## config.mk

```make
export PLATFORM = ihp-sg13g2
export DESIGN_NAME = stack_op_engine_flat
export DESIGN_NICKNAME = d
export VERILOG_FILES = /design/src/rtl/stack_op_if.sv /design/src/rtl/stack_op_engine.sv /design/src/flat_wrapper.sv
export SDC_FILE = /design/constraint.sdc
export NUM_CORES = 1
export LEC_CHECK = 0
export ABC_AREA = 1
export BUFFER_PORTS_ARGS = -buffer_cell sg13g2_buf_4
export CORE_ASPECT_RATIO = 1.5
export CORE_UTILIZATION = 56
export DETAILED_ROUTE_END_ITERATION = 8
export PLACE_DENSITY = 0.85
export SYNTH_ARGS = -nofsm -noshare
export SYNTH_HDL_FRONTEND = slang
export SYNTH_SLANG_ARGS = --single-unit
```

## constraint.sdc

```tcl
create_clock -name clk -period 1.8 [get_ports clk]
set_input_delay 0.45 -clock clk [delete_from_list [all_inputs] [get_ports clk]]
set_output_delay 0.45 -clock clk [all_outputs]
set_load 0.02 [all_outputs]
```

## src/rtl/stack_op_if.sv

```systemverilog
// Instruction and operand-stack port bundle for stack_op_engine.
// master = decode stage + stack storage, slave = the engine.
interface stack_op_if #(
  parameter int WIDTH = 8,
  parameter int DEPTH = 5
);
  localparam int DW = $clog2(DEPTH + 1);

  logic             op_valid;
  logic             op_ready;
  logic [2:0]       op_code;
  logic [WIDTH-1:0] op_imm;

  logic             stk_push;
  logic             stk_pop;
  logic             stk_tos;
  logic [WIDTH-1:0] stk_din;
  logic [WIDTH-1:0] stk_dout;

  logic [WIDTH-1:0] result;
  logic             result_valid;
  logic [DW-1:0]    depth;
  logic             err_under;
  logic             err_over;

  modport master (
    output op_valid, op_code, op_imm, stk_dout,
    input  op_ready, stk_push, stk_pop, stk_tos, stk_din,
           result, result_valid, depth, err_under, err_over
  );

  modport slave (
    input  op_valid, op_code, op_imm, stk_dout,
    output op_ready, stk_push, stk_pop, stk_tos, stk_din,
           result, result_valid, depth, err_under, err_over
  );
endinterface

```

## src/rtl/stack_op_engine.sv

```systemverilog
// Stack-machine sequencer: one instruction at a time, result_valid 2..6 cycles after accept.
// op_ready is high only in IDLE; illegal instructions take a one-cycle FAULT detour.
module stack_op_engine #(
  parameter int WIDTH = 8,
  parameter int DEPTH = 5
) (
  input  logic       clk,
  input  logic       rst,
  stack_op_if.slave  bus
);
  localparam int DW = $clog2(DEPTH + 1);

  localparam logic [2:0] OP_NOP  = 3'b000;
  localparam logic [2:0] OP_PUSH = 3'b001;
  localparam logic [2:0] OP_POP  = 3'b010;
  localparam logic [2:0] OP_ADD  = 3'b011;
  localparam logic [2:0] OP_SUB  = 3'b100;
  localparam logic [2:0] OP_AND  = 3'b101;
  localparam logic [2:0] OP_NOT  = 3'b110;
  localparam logic [2:0] OP_DUP  = 3'b111;

  typedef enum logic [2:0] {
    S_IDLE, S_POPA, S_READA, S_POPB, S_READB, S_PUSHR, S_PUSH2, S_FAULT
  } state_t;

  state_t           r_state;
  logic [2:0]       r_op;
  logic [WIDTH-1:0] r_a;
  logic [WIDTH-1:0] r_din;
  logic [WIDTH-1:0] r_result;
  logic             r_push;
  logic             r_pop;
  logic             r_tos;
  logic             r_rdy;
  logic             r_rv;
  logic             r_err_under;
  logic             r_err_over;
  logic [DW-1:0]    r_depth;

  logic             w_accept;
  logic             w_under;
  logic             w_over;

  assign w_accept = bus.op_valid & r_rdy;

  // DUP pops one and pushes two, so it needs one free slot just like PUSH.
  always_comb begin
    w_under = 1'b0;
    w_over  = 1'b0;
    case (bus.op_code)
      OP_POP, OP_NOT: w_under = (r_depth == '0);
      OP_DUP: begin
        w_under = (r_depth == '0);
        w_over  = (r_depth >= DW'(DEPTH));
      end
      OP_ADD, OP_SUB, OP_AND: w_under = (r_depth < DW'(2));
      OP_PUSH: w_over = (r_depth >= DW'(DEPTH));
      default: ;
    endcase
  end

  always_ff @(posedge clk or posedge rst) begin
    if (rst) begin
      r_state     <= S_IDLE;
      r_op        <= OP_NOP;
      r_a         <= '0;
      r_din       <= '0;
      r_result    <= '0;
      r_push      <= 1'b0;
      r_pop       <= 1'b0;
      r_tos       <= 1'b0;
      r_rdy       <= 1'b1;
      r_rv        <= 1'b0;
      r_err_under <= 1'b0;
      r_err_over  <= 1'b0;
      r_depth     <= '0;
    end else begin
      r_push <= 1'b0;
      r_pop  <= 1'b0;
      r_tos  <= 1'b0;
      r_din  <= '0;
      r_rv   <= 1'b0;
      r_rdy  <= 1'b0;
      case (r_state)
        S_IDLE: begin
          r_rdy <= 1'b1;
          if (w_accept && bus.op_code != OP_NOP) begin
            r_op  <= bus.op_code;
            r_rdy <= 1'b0;
            if (w_under) begin
              r_state     <= S_FAULT;
              r_err_under <= 1'b1;
            end else if (w_over) begin
              r_state    <= S_FAULT;
              r_err_over <= 1'b1;
            end else if (bus.op_code == OP_PUSH) begin
              r_state <= S_PUSHR;
              r_push  <= 1'b1;
              r_din   <= bus.op_imm;
            end else begin
              r_state <= S_POPA;
              r_pop   <= 1'b1;
            end
          end
        end
        S_POPA: begin
          r_depth <= r_depth - DW'(1);
          r_state <= S_READA;
          r_tos   <= 1'b1;
        end
        S_READA: begin
          r_a <= bus.stk_dout;
          case (r_op)
            OP_POP: begin
              r_result <= bus.stk_dout;
              r_rv     <= 1'b1;
              r_rdy    <= 1'b1;
              r_state  <= S_IDLE;
            end
            OP_NOT: begin
              r_state <= S_PUSHR;
              r_push  <= 1'b1;
              r_din   <= ~bus.stk_dout;
            end
            OP_DUP: begin
              r_state <= S_PUSHR;
              r_push  <= 1'b1;
              r_din   <= bus.stk_dout;
            end
            default: begin
              r_state <= S_POPB;
              r_pop   <= 1'b1;
            end
          endcase
        end
        S_POPB: begin
          r_depth <= r_depth - DW'(1);
          r_state <= S_READB;
          r_tos   <= 1'b1;
        end
        S_READB: begin
          r_state <= S_PUSHR;
          r_push  <= 1'b1;
          case (r_op)
            OP_ADD:  r_din <= bus.stk_dout + r_a;
            OP_SUB:  r_din <= bus.stk_dout - r_a;
            default: r_din <= bus.stk_dout & r_a;
          endcase
        end
        S_PUSHR: begin
          r_depth <= r_depth + DW'(1);
          if (r_op == OP_DUP) begin
            r_state <= S_PUSH2;
            r_push  <= 1'b1;
            r_din   <= r_din;
          end else begin
            r_result <= r_din;
            r_rv     <= 1'b1;
            r_rdy    <= 1'b1;
            r_state  <= S_IDLE;
          end
        end
        S_PUSH2: begin
          r_depth  <= r_depth + DW'(1);
          r_result <= r_din;
          r_rv     <= 1'b1;
          r_rdy    <= 1'b1;
          r_state  <= S_IDLE;
        end
        S_FAULT: begin
          r_rdy   <= 1'b1;
          r_state <= S_IDLE;
        end
        default: begin
          r_rdy   <= 1'b1;
          r_state <= S_IDLE;
        end
      endcase
    end
  end

  assign bus.op_ready     = r_rdy;
  assign bus.stk_push     = r_push;
  assign bus.stk_pop      = r_pop;
  assign bus.stk_tos      = r_tos;
  assign bus.stk_din      = r_din;
  assign bus.result       = r_result;
  assign bus.result_valid = r_rv;
  assign bus.depth        = r_depth;
  assign bus.err_under    = r_err_under;
  assign bus.err_over     = r_err_over;
endmodule

```

## src/flat_wrapper.sv

```systemverilog
// flat-port wrapper written by rule: the top's interface ports become plain ports
module stack_op_engine_flat 
#(
  parameter int WIDTH = 8,
  parameter int DEPTH = 5
)
  (clk, rst, bus_op_valid, bus_op_code, bus_op_imm, bus_stk_dout, bus_op_ready, bus_stk_push, bus_stk_pop, bus_stk_tos, bus_stk_din, bus_result, bus_result_valid, bus_depth, bus_err_under, bus_err_over);
  stack_op_if #(.WIDTH(WIDTH), .DEPTH(DEPTH)) bus_i ();
  input  logic clk;
  input  logic rst;
  input wire logic [$bits(bus_i.op_valid)-1:0] bus_op_valid;
  input wire logic [$bits(bus_i.op_code)-1:0] bus_op_code;
  input wire logic [$bits(bus_i.op_imm)-1:0] bus_op_imm;
  input wire logic [$bits(bus_i.stk_dout)-1:0] bus_stk_dout;
  output wire logic [$bits(bus_i.op_ready)-1:0] bus_op_ready;
  output wire logic [$bits(bus_i.stk_push)-1:0] bus_stk_push;
  output wire logic [$bits(bus_i.stk_pop)-1:0] bus_stk_pop;
  output wire logic [$bits(bus_i.stk_tos)-1:0] bus_stk_tos;
  output wire logic [$bits(bus_i.stk_din)-1:0] bus_stk_din;
  output wire logic [$bits(bus_i.result)-1:0] bus_result;
  output wire logic [$bits(bus_i.result_valid)-1:0] bus_result_valid;
  output wire logic [$bits(bus_i.depth)-1:0] bus_depth;
  output wire logic [$bits(bus_i.err_under)-1:0] bus_err_under;
  output wire logic [$bits(bus_i.err_over)-1:0] bus_err_over;
  assign bus_i.op_valid = bus_op_valid;
  assign bus_i.op_code = bus_op_code;
  assign bus_i.op_imm = bus_op_imm;
  assign bus_i.stk_dout = bus_stk_dout;
  assign bus_op_ready = bus_i.op_ready;
  assign bus_stk_push = bus_i.stk_push;
  assign bus_stk_pop = bus_i.stk_pop;
  assign bus_stk_tos = bus_i.stk_tos;
  assign bus_stk_din = bus_i.stk_din;
  assign bus_result = bus_i.result;
  assign bus_result_valid = bus_i.result_valid;
  assign bus_depth = bus_i.depth;
  assign bus_err_under = bus_i.err_under;
  assign bus_err_over = bus_i.err_over;
  stack_op_engine #(.WIDTH(WIDTH), .DEPTH(DEPTH)) u_core (.clk(clk), .rst(rst), .bus(bus_i));
endmodule
```

## ihp-sg13g2_excerpts/config.mk

```make
# Excerpt of ihp-sg13g2/config.mk
# The design's config.mk overrides what is set with ?=.
export DONT_USE_CELLS += \
sg13g2_lgcp_1 \
sg13g2_sighold \
sg13g2_slgcp_1 \
sg13g2_dfrbp_2
export IO_PLACER_V ?= Metal2
export IO_PLACER_H ?= Metal3
export CORE_MARGIN ?= 17.5
export PLACE_DENSITY ?= 0.65
export MIN_ROUTING_LAYER    ?= Metal2
export MAX_ROUTING_LAYER    ?= Metal5
```

## ihp-sg13g2_excerpts/tech.lef

```lef
# Excerpt of ihp-sg13g2/lef/sg13g2_tech.lef
LAYER Metal1
  TYPE ROUTING ;
  DIRECTION HORIZONTAL ;
  PITCH 0.42 ;
  WIDTH 0.16 ;
END Metal1
LAYER Metal2
  TYPE ROUTING ;
  DIRECTION VERTICAL ;
  PITCH 0.48 ;
  WIDTH 0.20 ;
END Metal2
LAYER Metal3
  TYPE ROUTING ;
  DIRECTION HORIZONTAL ;
  PITCH 0.42 ;
  WIDTH 0.20 ;
END Metal3
LAYER Metal4
  TYPE ROUTING ;
  DIRECTION VERTICAL ;
  PITCH 0.48 ;
  WIDTH 0.20 ;
END Metal4
LAYER Metal5
  TYPE ROUTING ;
  DIRECTION HORIZONTAL ;
  PITCH 0.42 ;
  WIDTH 0.20 ;
END Metal5
# Excerpt of ihp-sg13g2/lef/sg13g2_stdcell.lef
SITE CoreSite
  CLASS CORE ;
  SIZE 0.48 BY 3.78 ;
END CoreSite
```

## ihp-sg13g2_excerpts/setRC.tcl

```tcl
# Excerpt of ihp-sg13g2/setRC.tcl
# Resistance in kohm and capacitance in pF, per um of wire. Final timing uses extracted values instead.
set_layer_rc -layer Metal2 -resistance 2.53519E-03 -capacitance 1.69121E-04
set_layer_rc -layer Metal3 -resistance 1.54329E-03 -capacitance 1.82832E-04
set_layer_rc -layer Metal4 -resistance 6.31424E-04 -capacitance 1.66454E-04
set_layer_rc -layer Metal5 -resistance 6.84051E-04 -capacitance 8.57431E-05
set_wire_rc -signal -resistance 2.07259E-03 -capacitance 1.73072E-04
set_wire_rc -clock -resistance 2.48603E-03 -capacitance 1.44812E-04
```

## ihp-sg13g2_excerpts/cells.lib

```liberty
/* Excerpt of the cell library that the flow read, with its values unchanged. It holds, for a
   selection of cell families, the type with the most total area after synthesis of the first run.
   It also covers part of the worst setup path after synthesis of the first run. Some of that path's
   arcs have their delay table, with only the index points near the path's slews and loads.
   Everything else is left out. */
/* ihp-sg13g2/lib/sg13g2_stdcell_typ_1p20V_25C.lib */
library (sg13g2_stdcell_typ_1p20V_25C) {
  delay_model : table_lookup;
  capacitive_load_unit (1,pf);
  leakage_power_unit : "1pW";
  time_unit : "1ns";
  voltage_unit : "1V";
  nom_temperature : 25;
  nom_voltage : 1.2;
  operating_conditions (sg13g2_stdcell_typ_1p20V_25C) {
    process : 1;
    temperature : 25;
    voltage : 1.2;
  }
  lu_table_template (TIMING_DELAY_7x7ds1) {
    variable_1 : input_net_transition;
    variable_2 : total_output_net_capacitance;
  }
  cell (sg13g2_a21oi_2) {
    area : 14.5152;
    pin (Y) {
      direction : "output";
      function : "!((A1*A2)+B1)";
      timing () {
        related_pin : "A1";
        timing_sense : negative_unate;
        timing_type : combinational;
        cell_rise (TIMING_DELAY_7x7ds1) {
          index_1 ("0.0186, 0.0966");
          index_2 ("0.001, 0.0468, 0.078");
          values ( \
            "0.0426892, 0.17852, 0.269002", \
            "0.0672979, 0.210893, 0.301835" \
          );
        }
      }
    }
    pin (A1) {
      direction : "input";
      capacitance : 0.00581304;
    }
    pin (A2) {
      direction : "input";
      capacitance : 0.00608028;
    }
    pin (B1) {
      direction : "input";
      capacitance : 0.00564011;
    }
  }
  cell (sg13g2_dfrbpq_1) {
    area : 48.9888;
    cell_leakage_power : 510.516;
    pin (Q) {
      direction : "output";
      function : "IQ";
    }
    pin (CLK) {
      direction : "input";
      capacitance : 0.00276968;
    }
    pin (D) {
      direction : "input";
      capacitance : 0.00141962;
    }
    pin (RESET_B) {
      direction : "input";
      capacitance : 0.00508666;
    }
    ff (IQ,IQN) {
      clear : "RESET_B'";
      clocked_on : "CLK";
      next_state : "D";
    }
  }
  cell (sg13g2_inv_1) {
    area : 5.4432;
    pin (Y) {
      direction : "output";
      function : "!(A)";
      timing () {
        related_pin : "A";
        timing_sense : negative_unate;
        timing_type : combinational;
        cell_rise (TIMING_DELAY_7x7ds1) {
          index_1 ("0.0186, 0.0966, 0.174");
          index_2 ("0.001, 0.0234");
          values ( \
            "0.0205647, 0.0848969", \
            "0.0398334, 0.127379", \
            "0.0494593, 0.16103" \
          );
        }
      }
    }
    pin (A) {
      direction : "input";
      capacitance : 0.00286745;
    }
  }
  cell (sg13g2_nand2_1) {
    area : 7.2576;
    cell_leakage_power : 81.2456;
    pin (Y) {
      direction : "output";
      function : "!(A*B)";
    }
    pin (A) {
      direction : "input";
      capacitance : 0.00288593;
    }
    pin (B) {
      direction : "input";
      capacitance : 0.00297812;
    }
  }
  cell (sg13g2_nand2_2) {
    area : 10.8864;
    pin (Y) {
      direction : "output";
      function : "!(A*B)";
      timing () {
        related_pin : "A";
        timing_sense : negative_unate;
        timing_type : combinational;
        cell_rise (TIMING_DELAY_7x7ds1) {
          index_1 ("0.0186, 0.0966");
          index_2 ("0.001, 0.0468");
          values ( \
            "0.0204448, 0.0866931", \
            "0.0389719, 0.129352" \
          );
        }
      }
    }
    pin (A) {
      direction : "input";
      capacitance : 0.00559162;
    }
    pin (B) {
      direction : "input";
      capacitance : 0.00571313;
    }
  }
  cell (sg13g2_o21ai_1) {
    area : 9.072;
    cell_leakage_power : 126.64;
    pin (Y) {
      direction : "output";
      function : "!((A1+A2)*B1)";
      timing () {
        related_pin : "A2";
        timing_sense : negative_unate;
        timing_type : combinational;
        cell_fall (TIMING_DELAY_7x7ds1) {
          index_1 ("0.0186, 0.0966");
          index_2 ("0.001, 0.0234, 0.039");
          values ( \
            "0.0393224, 0.133673, 0.19786", \
            "0.0625656, 0.168741, 0.233757" \
          );
        }
      }
    }
    pin (A1) {
      direction : "input";
      capacitance : 0.00337155;
    }
    pin (A2) {
      direction : "input";
      capacitance : 0.0033406;
    }
    pin (B1) {
      direction : "input";
      capacitance : 0.00320963;
    }
  }
  cell (sg13g2_xnor2_1) {
    area : 14.5152;
    cell_leakage_power : 194.767;
    pin (Y) {
      direction : "output";
      function : "!(A^B)";
    }
    pin (A) {
      direction : "input";
      capacitance : 0.00562179;
    }
    pin (B) {
      direction : "input";
      capacitance : 0.00508831;
    }
  }
}
```

**After elaboration in Yosys (flattened, before gate mapping)**

Index checks and enable logic that the tools add are counted.

- Input bits: 22
- Bits in registers: 40

- Mux-type cells: 40
- $add $sub $neg: 4
- Reduce and logical (&&, ||, !) cells: 18
- $lt $le $gt $ge: 2
- Eq/ne operators: 22
- Bitwise operators: 4

Operators with widths:

| cell | count |
|---|---|
| $mux 8 | 7 |
| $eq 3x3->1 const B | 11 |
| $pmux 8 s2 | 2 |
| $pmux 8 s4 | 1 |
| $pmux 8 s3 | 1 |
| $pmux 3 s7 | 1 |
| $eq 3x2->1 const B | 6 |
| $mux 1 | 16 |
| $mux 3 | 5 |
| $pmux 3 s2 | 2 |
| $reduce_or 2->1 | 5 |
| $reduce_or 3->1 | 3 |
| $add 8x8->8 | 1 |
| $and 8x8->8 | 1 |
| $not 8->8 | 1 |
| $pmux 1 s4 | 2 |
| $sub 8x8->8 | 1 |
| $eq 3x1->1 const B | 2 |
| $logic_not 3->1 | 2 |
| $reduce_and 3->1 | 2 |
| $reduce_bool 3->1 | 2 |
| $ne 2x1->1 const B | 2 |
| $pmux 1 s2 | 2 |
| $reduce_and 4->1 | 1 |
| other kinds (11) | 11 |

**Depth between registers and ports, before layout**

Gate-level depths: netlist of the first run.

- Word-level depth: 7
- Depth in mapped cells: 21

**Least setup slack after synthesis of the first run**

No wires, ideal clock.

- Path kind: input -> register
- Start point: input bus_stk_dout[1]
- End point: register u_core.r_din[7], in the netlist u_core.bus.stk_din[7]
- Data arrival time: 1348 ps
- Path buffers: 0
- Stages: 16
- Setup slack: 327 ps
- Setup time: 126 ps
- Data required time: 1674 ps
- Path through: inv_1 > nand3_1 > a21oi_2 > o21ai_1 > nand2_1 > nand2_2 > nand2_2 > nand2_2 > nand2_2 > nand2_2 > nand2_2 > nand2_1 > nand2_1 > nand3_1 > nand2_1 > nand3_1

- Longest elaborated chain between the ends: 3
- Elaborated cells between the ends (all ways): 4
- Classes of those cells: add/sub (2); mux (2)

RTL lines:

| element | RTL line | RTL |
|---|---|---|
| start: declaration | flat_wrapper.sv:14 | `input wire logic [$bits(bus_i.stk_dout)-1:0] bus_stk_dout;` |
| $sub 8x8->8 / $add 8x8->8 (equally long branches) | stack_op_engine.sv:146, stack_op_engine.sv:145 |  |
| $pmux 8 s2 (*) | stack_op_engine.sv:144 | `case (r_op)` |
| $pmux 8 s4 (*) | stack_op_engine.sv:84 | `case (r_state)` |
| end signal: assignment | stack_op_engine.sv:145 | `OP_ADD: r_din <= bus.stk_dout + r_a;` |
| end signal: assignment | stack_op_engine.sv:146 | `OP_SUB: r_din <= bus.stk_dout - r_a;` |
| end signal: assignment | stack_op_engine.sv:147 | `default: r_din <= bus.stk_dout & r_a;` |
| end: declaration | stack_op_engine.sv:29 | `logic [WIDTH-1:0] r_din;` |

Every way passes the cells marked *; elsewhere a longest branch is shown, timed or not.
A chain may end at the register's enable or synchronous reset.

**Final worst setup path of the first run**

- Start point: register u_core.r_a[0]
- End point: register u_core.r_din[6], in the netlist u_core.bus.stk_din[6]

- Longest elaborated chain between the ends: 3
- Elaborated cells between the ends (all ways): 4
- Classes of those cells: add/sub (2); mux (2)

RTL lines:

| element | RTL line | RTL |
|---|---|---|
| start: declaration | stack_op_engine.sv:28 | `logic [WIDTH-1:0] r_a;` |
| start signal: assignment | stack_op_engine.sv:112 | `r_a <= bus.stk_dout;` |
| $sub 8x8->8 / $add 8x8->8 (equally long branches) | stack_op_engine.sv:146, stack_op_engine.sv:145 |  |
| $pmux 8 s2 (*) | stack_op_engine.sv:144 |  |
| $pmux 8 s4 (*) | stack_op_engine.sv:84 |  |

Marks and branches as above.

**The excerpt's cells in the synthesized netlist of the first run**

Instances and area:

| library cell | count | area of all instances (µm²) |
|---|---|---|
| dfrbpq_1 | 40 | 1959.6 |
| nand2_1 | 48 | 348.4 |
| xnor2_1 | 21 | 304.8 |
| o21ai_1 | 29 | 263.1 |
| inv_1 | 35 | 190.5 |
| nand2_2 | 7 | 76.2 |
| a21oi_2 | 4 | 58.1 |
| other types (18) | 127 | 1191.8 |
| total | 311 | 4392.4 |

**Slew, load and delay along the worst setup path after synthesis of the first run**

No wires, ideal clock.

- Path kind: input -> register
- Input arrival: 0.4500 ns

Arc by arc:

| library cell | arc | edges | input slew (ns) | output load (pF) | arc delay (ns) | output arrival (ns) |
|---|---|---|---|---|---|---|
| inv_1 | A to Y | fall to rise | 0.0000 | 0.0154 | 0.0538 | 0.5038 |
| nand3_1 | C to Y | rise to fall | 0.0666 | 0.0081 | 0.1170 | 0.6208 |
| a21oi_2 | A1 to Y | fall to rise | 0.0948 | 0.0089 | 0.0916 | 0.7124 |
| o21ai_1 | A2 to Y | rise to fall | 0.0685 | 0.0079 | 0.0856 | 0.7980 |
| nand2_1 | A to Y | fall to rise | 0.0686 | 0.0057 | 0.0525 | 0.8505 |
| nand2_2 | A to Y | rise to fall | 0.0464 | 0.0106 | 0.0578 | 0.9083 |
| nand2_2 | A to Y | fall to rise | 0.0481 | 0.0057 | 0.0352 | 0.9435 |
| nand2_2 | A to Y | rise to fall | 0.0377 | 0.0106 | 0.0549 | 0.9984 |
| nand2_2 | A to Y | fall to rise | 0.0466 | 0.0057 | 0.0348 | 1.0331 |
| nand2_2 | A to Y | rise to fall | 0.0397 | 0.0106 | 0.0556 | 1.0888 |
| nand2_2 | A to Y | fall to rise | 0.0470 | 0.0058 | 0.0351 | 1.1239 |
| nand2_1 | A to Y | rise to fall | 0.0382 | 0.0028 | 0.0440 | 1.1679 |
| nand2_1 | A to Y | fall to rise | 0.0326 | 0.0029 | 0.0323 | 1.2002 |
| nand3_1 | A to Y | rise to fall | 0.0271 | 0.0028 | 0.0580 | 1.2582 |
| nand2_1 | A to Y | fall to rise | 0.0512 | 0.0029 | 0.0377 | 1.2960 |
| nand3_1 | A to Y | rise to fall | 0.0342 | 0.0014 | 0.0517 | 1.3476 |

- Data arrival time: 1.3476 ns
- Data required time: 1.6744 ns
- Setup slack: 0.3268 ns

==> flow_metrics.env, run 1 <==
export IMPL_status="finished clean"
export IMPL_drv_fanout=0
export IMPL_min_period_over_period=0.914
export IMPL_ys_seq_area_frac=0.446
export IMPL_clock_latency_ps=230
export IMPL_drc=0
export IMPL_layout_setup_ws_ps=155
export IMPL_drv_slew=0
export IMPL_core_rowCount=28
export IMPL_place_congestion=0.504
export IMPL_place_area_mm2=0.00515
export IMPL_worst_path_dominant_cell_family="simple AND/OR/NAND/NOR gates"
export IMPL_slew_headroom=0.862
export IMPL_arrival_ps=1750
export IMPL_drive_above_1_share=0.197
export IMPL_rrSetupSlack_ps=160
export IMPL_cts_max_path_buffers=2
export IMPL_cts_buffers_inserted=9
export IMPL_drt_initial_drc_count=224
export IMPL_pwr_density_cell_mw_per_mm2=826
export IMPL_drtPass1Iterations=4
export IMPL_setup_violations_final=0
export IMPL_ys_warn_count=1
export IMPL_cp_data_required_time_ps=1900
export IMPL_hold_buffers=0
export IMPL_synth_avg_cell_area_um2=14.1
export IMPL_cts_resized=0
export IMPL_rsz0062_at_grt="false"
export IMPL_cpMaxStageDelayCell="dfrbpq_1"
export IMPL_grt_pass1_vias=2284
export IMPL_n_antenna_cell=0
export IMPL_holdPathEnd="u_core.bus.err_over"
export IMPL_worstReg2RegEnd="u_core.bus.stk_din[6]"
export IMPL_synth_cell_types=25
export IMPL_antenna_found_initial=0
export IMPL_num_vias=2320
export IMPL_fill_cells=390
export IMPL_nets=410
export IMPL_dieArea_mm2=0.0154
export IMPL_crit_cells=13
export IMPL_grt_overflow=0
export IMPL_dp_slack_ps=140
export IMPL_taps=0
export IMPL_syn_to_final_growth_pct=20.9
export IMPL_grt_pass1_wl_um=14400
export IMPL_cts_root_buf="buf_4"
export IMPL_io_pins=48
export IMPL_wirelength_um=8960
export IMPL_hold_start="u_core.bus.err_over"
export IMPL_max_stage_delay_ps=200
export IMPL_peakVddDrop_mv=4.24
export IMPL_gr_usage_all_layers=0.0871
export IMPL_path_cells="inv_1 -> nand2_1 -> o21ai_1 -> a21oi_2 -> a21oi_2 -> xnor2_1 -> xor2_1 -> nand2_2 -> nand2_2 -> xnor2_1 -> nand2_1 -> nand3_1 -> nand3_1"
export IMPL_cts_sinks=40
export IMPL_clk_pin_slew_ps=40
export IMPL_hold_class="reg2reg"
export IMPL_seq_area_mm2=0.00196
export IMPL_start_util=0.576
export IMPL_reg2reg_depth=13
export IMPL_core_area_mm2=0.00762
export IMPL_ys_seq_elements=40
export IMPL_multi_input_area_mm2=0.00215
export IMPL_h_tree_depth=3
export IMPL_dp_final_hpwl_um=7310
export IMPL_critPathLaunchType="flop"
export IMPL_period_needed_ps=1640
export IMPL_cts_tree="done"
export IMPL_synth_area_mm2=0.00439
export IMPL_critPathKind="reg2reg"
export IMPL_finalHoldViolCount=0
export IMPL_grt_max_degree=9
export IMPL_synth_fp_nets=333
export IMPL_die_h_um=143
export IMPL_hold_path_depth=2
export IMPL_tightest_slew_ps=346
export IMPL_r2r_start="u_core.r_a[0]"
export IMPL_cp_end_kind="flop"
export IMPL_dieWidth_um=107
export IMPL_crit_buf_inv=1
export IMPL_synthCells=311
export IMPL_routedWlPerCell_um=23.2
export IMPL_clock_fmax_mhz=608
export IMPL_maxCapViolations=0
export IMPL_io_buffers=47
export IMPL_final_area_mm2=0.00531
export IMPL_ant_nets=0
export IMPL_vias_per_cell=6.01
export IMPL_setup_tns_ps=0
export IMPL_path_max_fanout=4
export IMPL_p_leak_nw=173
export IMPL_finalClockSkew_ps=6.09
==> where the power goes <==
part | switching, W | internal [W]
Clock | 0.000198 | 0.000183
Sequential | 0.000178 | 0.00173
Combinational | 0.00121 | 0.000889
Total | 0.00159 | 0.00280
==> cells in the final DEF (no fill, tap or decap), types with 3 or more instances in the layout <==
cell      synthesis  layout
buf_4             0      56
nand2_1          48      48
dfrbpq_1         40      40
inv_1            35      35
nor2_1           30      30
o21ai_1          29      29
a21oi_1          27      27
nand3_1          26      26
xnor2_1          21      21
buf_1             5      21
a22oi_1           8       8
nand2_2           7       7
nor3_1            5       5
nand2b_1          5       5
a21oi_2           4       4
xor2_1            4       4
buf_2             0       4
nor2b_1           3       3
nor2_2            3       3
==> what timing repair did <==
| item | 4_1_cts | 5_1_grt |
|---|---|---|
| setup endpoints to repair | 0 | 2 |
| setup buffers | 0 | 4 |
| hold endpoints to repair | 0 | 0 |
==> sequential cells by signal (all words and copies together), names as in the netlist, 3 cells and up <==
name,cells
u_core.bus.result,8
u_core.r_a,8
u_core.r_op,3
u_core.r_state,3
u_core.bus.depth,3
u_core.bus.stk_din,8
==> synthesized netlist by cell type (all sizes together) <==
cell type  instances  area [µm²]
a21o               2        25.4
a21oi             31         303
a221oi             2        29.0
a22oi              8        86.8
and2               2        18.1
buf                6        81.6
dfrbpq            40        1960
inv               36         198
nand2             55         425
nand2b             5        45.4
nand3             26         236
nand4              1        10.9
nor2              33         250
nor2b              3        27.2
nor3               6        61.7
o21ai             29         263
or2                1        9.07
xnor2             21         305
xor2               4        58.1
==> worst min-delay path, stage by stage (launching register included) <==
cell and delay [ps]:
dfrbpq_1 190, inv_1 30, o21ai_1 40
==> per-stage QoR <==
stage | hold WS, ps | utilization | total power [W] | instances
4_1_cts | 298 | 0.693 | 0.00434 | 382
5_1_grt | 315 | 0.697 | 0.00470 | 386
3_5_place_dp | 291 | 0.676 | 0.00396 | 373
6_report | 292 | 0.697 | 0.00439 | 386
2_1_floorplan | 299 | - | 0.00334 | 311
3_3_place_gp | 276 | 0.676 | 0.00388 | 373
==> worst max path at each step <==
| stage | end | start | slack (ps) |
|---|---|---|---|
| final | u_core.bus.stk_din[6] | u_core.r_a[0] | 160 |
| after global placement | u_core.bus.stk_din[7] | bus_stk_dout[1] | 200 |
| after floorplan | u_core.bus.stk_din[7] | bus_stk_dout[1] | 330 |
| after CTS | u_core.bus.stk_din[6] | u_core.r_a[0] | 190 |
| after detailed placement | u_core.bus.stk_din[7] | bus_stk_dout[1] | 140 |
| after global routing | u_core.bus.stk_din[6] | u_core.r_a[0] | 2 |
==> logic make-up after synthesis <==
group                  after synthesis  synth area share
AO/OA/AOI/OAI                       72             0.161
XOR/XNOR                            25            0.0826
buffers and inverters               42            0.0636
flip-flops                          40             0.446
AND/OR/NAND/NOR                    132             0.247
==> layer usage <==
metal | global-route usage | wire, µm | vias up
Metal3 | 0.111 | 3370 | 77
Metal1 | - | - | 1217
Metal4 | 0.00375 | 625 | 0
Metal2 | 0.250 | 4960 | 1026
Metal5 | 0 | 0 | -
==> layout make-up <==
| type | instances | share of cell area |
|---|---|---|
| flip-flops and latches | 40 | 0.369 |
| inverters | 36 | 0.0372 |
| repair buffers | 72 | 0.164 |
| clock buffers | 9 | 0.0246 |
| multi-input cells | 229 | 0.405 |
(Power assumes the default switching activity.)
==> run 2: changes to the inputs <==
- CORE_UTILIZATION: 56 -> 58
- CTS_BUF_LIST: unset -> sg13g2_buf_2 sg13g2_buf_4 sg13g2_buf_8
- PLACE_DENSITY: 0.85 -> 0.88
==> flow_metrics.env, run 2 (synthesis gave the netlist of run 1 again) <==
export IMPL_status="finished clean"
export IMPL_drc=0
export IMPL_drt_initial_drc_count=137
export IMPL_core_rowCount=27
export IMPL_grt_max_degree=9
export IMPL_vias_per_cell=5.92
export IMPL_ant_nets=0
export IMPL_wirelength_um=8750
export IMPL_cts_max_path_buffers=2
export IMPL_slew_headroom=0.867
export IMPL_peakVddDrop_mv=17.9
export IMPL_cts_root_buf="buf_4"
export IMPL_crit_buf_inv=0
export IMPL_hold_path_depth=2
export IMPL_finalHoldViolCount=0
export IMPL_critPathKind="reg2reg"
export IMPL_grtUsagemetal2=0.248
export IMPL_io_pins=48
export IMPL_grt_pass1_wl_um=14200
export IMPL_start_util=0.610
export IMPL_crit_cells=14
export IMPL_period_needed_ps=1580
export IMPL_gr_usage_all_layers=0.0863
export IMPL_drv_slew=0
export IMPL_finalClockSkew_ps=2.42
export IMPL_grt_overflow=0
export IMPL_grt_pass1_vias=2268
export IMPL_cp_common_cell="nand2_2"
export IMPL_max_stage_delay_ps=210
export IMPL_cp_end_kind="flop"
export IMPL_drv_fanout=0
export IMPL_num_vias=2261
export IMPL_place_congestion=0.500
export IMPL_critPathLaunchType="flop"
export IMPL_n_antenna_cell=0
export IMPL_taps=0
export IMPL_cts_tree="done"
export IMPL_h_tree_depth=3
export IMPL_clk_pin_slew_ps=40
export IMPL_cts_buffers_inserted=9
export IMPL_dp_slack_ps=158
export IMPL_cp_data_required_time_ps=1900
export IMPL_worst_path_dominant_cell_family="simple AND/OR/NAND/NOR gates"
export IMPL_setup_violations_final=0
export IMPL_die_h_um=142
export IMPL_fill_cells=365
export IMPL_seq_area_mm2=0.00196
export IMPL_path_cells="nor2_2 -> nand2_2 -> o21ai_1 -> a21oi_2 -> a21oi_2 -> xnor2_1 -> xor2_1 -> nand2_2 -> nand2_2 -> nand2_2 -> nand3_1 -> nand3_1 -> nand2_1 -> nand3_1"
export IMPL_hold_class="reg2reg"
export IMPL_arrival_ps=1670
export IMPL_layout_common_cells="buf_4 (56), nand2_1 (47), dfrbpq_1 (40)"
export IMPL_pwr_density_cell_mw_per_mm2=817
export IMPL_tightest_slew_ps=332
export IMPL_clock_latency_ps=220
export IMPL_grt_busiest_layer="Metal2"
export IMPL_reg2reg_depth=14
export IMPL_min_period_over_period=0.876
export IMPL_path_max_fanout=8
export IMPL_antenna_found_initial=0
export IMPL_layout_setup_ws_ps=224
export IMPL_p_leak_nw=149
export IMPL_routedWlPerCell_um=22.9
export IMPL_dp_final_hpwl_um=7180
export IMPL_cpMaxStageDelayCell="dfrbpq_1"
export IMPL_core_area_mm2=0.00720
export IMPL_io_buffers=47
export IMPL_maxCapViolations=0
export IMPL_cts_sinks=40
export IMPL_hold_buffers=0
export IMPL_syn_to_final_growth_pct=20.3
export IMPL_drtPass1Iterations=5
export IMPL_final_common_cell="buf_4"
export IMPL_clock_fmax_mhz=634
export IMPL_rsz0062_at_grt="false"
export IMPL_drive_above_1_share=0.199
export IMPL_nets=406
export IMPL_metal4_usage=0.00511
export IMPL_total_power_w=0.00432
export IMPL_metal3_usage=0.109
export IMPL_multi_input_area_mm2=0.00216
export IMPL_setup_tns_ps=0
export IMPL_dieArea_mm2=0.0150
export IMPL_dieWidth_um=106
## run 2: cell type report
| cell class | instances | area share |
|---|---|---|
| multi-input combinational | 229 | 0.408 |
| timing repair buffer | 68 | 0.159 |
| clock buffer | 9 | 0.0247 |
| inverter | 36 | 0.0378 |
| sequential | 40 | 0.371 |
## run 2: power breakdown
| group | switching (W) | internal [W] | total (W) |
|---|---|---|---|
| combinational | 0.00117 | 0.000864 | 0.00204 |
| clock | 0.000186 | 0.000183 | 0.000370 |
| sequential | 0.000179 | 0.00173 | 0.00191 |
| total | 0.00154 | 0.00278 | 0.00432 |
## run 2: worst paths after layout
kind                                 startpoint                     to  slack [ps]
setup / recovery                 u_core.r_op[1]  u_core.bus.stk_din[7]         220
hold / removal             u_core.bus.err_under   u_core.bus.err_under         290
setup reg to reg                 u_core.r_op[1]  u_core.bus.stk_din[7]         220
hold reg to reg            u_core.bus.err_under   u_core.bus.err_under         290
max in group asynchronous                   rst          u_core.r_a[6]         810
min in group asynchronous                   rst   u_core.bus.result[2]         550
## run 2: what timing repair did
item,CTS,global route
hold endpoints to repair,0,0
endpoints found under the setup margin,0,1
setup buffers,0,1
gates resized for setup,0,2
## run 2: stage by stage
stage / hold WS (ps) / util / cell area [µm²] / std cells
after floorplan: 299 / - / 4390 / 311
after global placement: 278 / 0.714 / 5140 / 372
after detailed placement: 279 / 0.714 / 5140 / 372
after CTS: 291 / 0.732 / 5270 / 381
after global routing: 320 / 0.734 / 5290 / 382
final: 292 / 0.734 / 5290 / 382
## run 2: layer usage
metal | vias to the layer above | routed length (µm) | part of all wire
Metal1 | 1204 | - | -
Metal5 | - | 13 | 0.0015
Metal2 | 969 | 5020 | 0.57
Metal3 | 86 | 3190 | 0.36
Metal4 | 2 | 528 | 0.060
## run 2: worst reg2reg max path, stage by stage (launching register included)
cell	delay [ps]
dfrbpq_1	210
nor2_2	70
nand2_2	120
o21ai_1	120
a21oi_2	110
a21oi_2	90
xnor2_1	130
xor2_1	190
nand2_2	80
nand2_2	40
nand2_2	50
nand3_1	50
nand3_1	80
nand2_1	40
nand3_1	60
==> run 3: changes to the inputs <==
- CORE_MARGIN: unset -> 20
==> flow_metrics.env, run 3 (synthesis gave the netlist of run 1 again) <==
export IMPL_status="finished clean"
export IMPL_drt_initial_drc_count=197
export IMPL_r2r_start="u_core.r_op[1]"
export IMPL_finalClockSkew_ps=4.30
export IMPL_period_needed_ps=1600
export IMPL_cp_end_kind="flop"
export IMPL_core_area_mm2=0.00720
export IMPL_h_tree_depth=3
export IMPL_dieWidth_um=111
export IMPL_reg2reg_depth=18
export IMPL_maxCapViolations=0
export IMPL_path_max_fanout=8
export IMPL_gr_usage_all_layers=0.0816
export IMPL_finalHoldViolCount=0
export IMPL_worstReg2RegEnd="u_core.bus.stk_din[7]"
export IMPL_fill_cells=365
export IMPL_cp_data_required_time_ps=1900
export IMPL_taps=0
export IMPL_final_common_cell="buf_4"
export IMPL_cts_buffers_inserted=9
export IMPL_slew_headroom=0.842
export IMPL_critPathLaunchType="flop"
export IMPL_drtPass1Iterations=4
export IMPL_layout_common_cells="buf_4 (56), nand2_1 (47), dfrbpq_1 (40)"
export IMPL_start_util=0.610
export IMPL_routedWlPerCell_um=24.1
export IMPL_num_vias=2322
export IMPL_crit_end="u_core.bus.stk_din[7]"
export IMPL_place_area_mm2=0.00512
export IMPL_cts_root_buf="buf_4"
export IMPL_cts_max_path_buffers=2
export IMPL_grt_overflow=0
export IMPL_io_buffers=47
export IMPL_clock_latency_ps=220
export IMPL_setup_tns_ps=0
export IMPL_drc=0
export IMPL_drv_slew=0
export IMPL_io_pins=48
export IMPL_finalNonFillerCells=381
export IMPL_ant_nets=0
export IMPL_startpoint="u_core.r_op[1]"
export IMPL_dp_final_hpwl_um=7250
export IMPL_clk_pin_slew_ps=40
export IMPL_p_leak_nw=149
export IMPL_setup_violations_final=0
export IMPL_die_h_um=147
export IMPL_grt_pass1_vias=2239
export IMPL_hold_class="reg2reg"
export IMPL_peakVddDrop_mv=5.38
export IMPL_pwr_density_cell_mw_per_mm2=824
export IMPL_critPathKind="reg2reg"
export IMPL_vias_per_cell=6.09
export IMPL_cts_tree="done"
export IMPL_grt_pass1_wl_um=14600
export IMPL_hold_buffers=0
export IMPL_n_antenna_cell=0
export IMPL_rrSetupSlack_ps=200
export IMPL_wirelength_um=9170
export IMPL_rsz0062_at_grt="false"
export IMPL_tightest_slew_ps=395
export IMPL_grt_max_degree=9
export IMPL_drive_above_1_share=0.194
export IMPL_place_inst=369
export IMPL_place_congestion=0.510
export IMPL_dieArea_mm2=0.0163
export IMPL_arrival_ps=1700
export IMPL_antenna_found_initial=0
export IMPL_core_rowCount=27
export IMPL_final_area_mm2=0.00527
export IMPL_nets=405
export IMPL_min_period_over_period=0.889
export IMPL_cts_sinks=40
export IMPL_syn_to_final_growth_pct=20.1
export IMPL_drv_fanout=0
export IMPL_clock_fmax_mhz=625
run 3: critical path, cell delays in order (launching register included):
cell and delay (ps):
dfrbpq_1 210, nor2_2 70, nand2_2 130, nand2_1 60, nand2_1 90, a21oi_2 110
a21oi_2 60, o21ai_1 140, nand2_1 90, nand2_2 50, nand2_2 50, nand2_2 50
nand2_2 50, nand2_2 40, nand2_2 50, nand3_1 40, nand3_1 80, nand2_1 40
nand3_1 70
run 3: what timing repair did:
item | CTS | global route
setup buffers | 0 | 3
endpoints found under the setup margin | 0 | 2
gates resized for setup | 0 | 1
run 3: power by group:
group / internal [W] / switching, W
Sequential: 0.00173 / 0.000173
Clock: 0.000183 / 0.000199
Combinational: 0.000878 / 0.00118
Total: 0.00279 / 0.00156
run 3: per-layer routing:
layer | wire length [µm] | GRT usage
Metal5 | 0 | 0
Metal4 | 566 | 0
Metal3 | 3460 | 0.104
Metal2 | 5140 | 0.240
run 3: layout make-up:
type,count,area [µm²],area share
sequential,40,1960,0.372
timing repair buffer,67,829,0.157
inverter,36,198,0.0375
multi-input combinational,229,2160,0.409
clock buffer,9,131,0.0248
run 3: through the flow:
stage	total power (W)	hold WS [ps]	utilization	worst slack, ps
5_1_grt	0.00464	312	0.732	2.53
6_report	0.00435	294	0.732	200
3_5_place_dp	0.00393	281	0.711	101
4_1_cts	0.00432	294	0.729	171
3_3_place_gp	0.00386	280	0.711	198
2_1_floorplan	0.00334	299	-	327
run 3: how the worst min path moves through the flow:
stage / from / to / slack [ps] / cells after the start
after floorplan: u_core.r_a[7] / u_core.r_a[7] / 300 / 2
after global placement: u_core.bus.err_under / u_core.bus.err_under / 280 / 2
after detailed placement: u_core.bus.err_over / u_core.bus.err_over / 280 / 2
after CTS: u_core.bus.err_over / u_core.bus.err_over / 290 / 2
after global routing: u_core.bus.err_over / u_core.bus.err_over / 310 / 2
final: u_core.bus.err_over / u_core.bus.err_over / 290 / 2
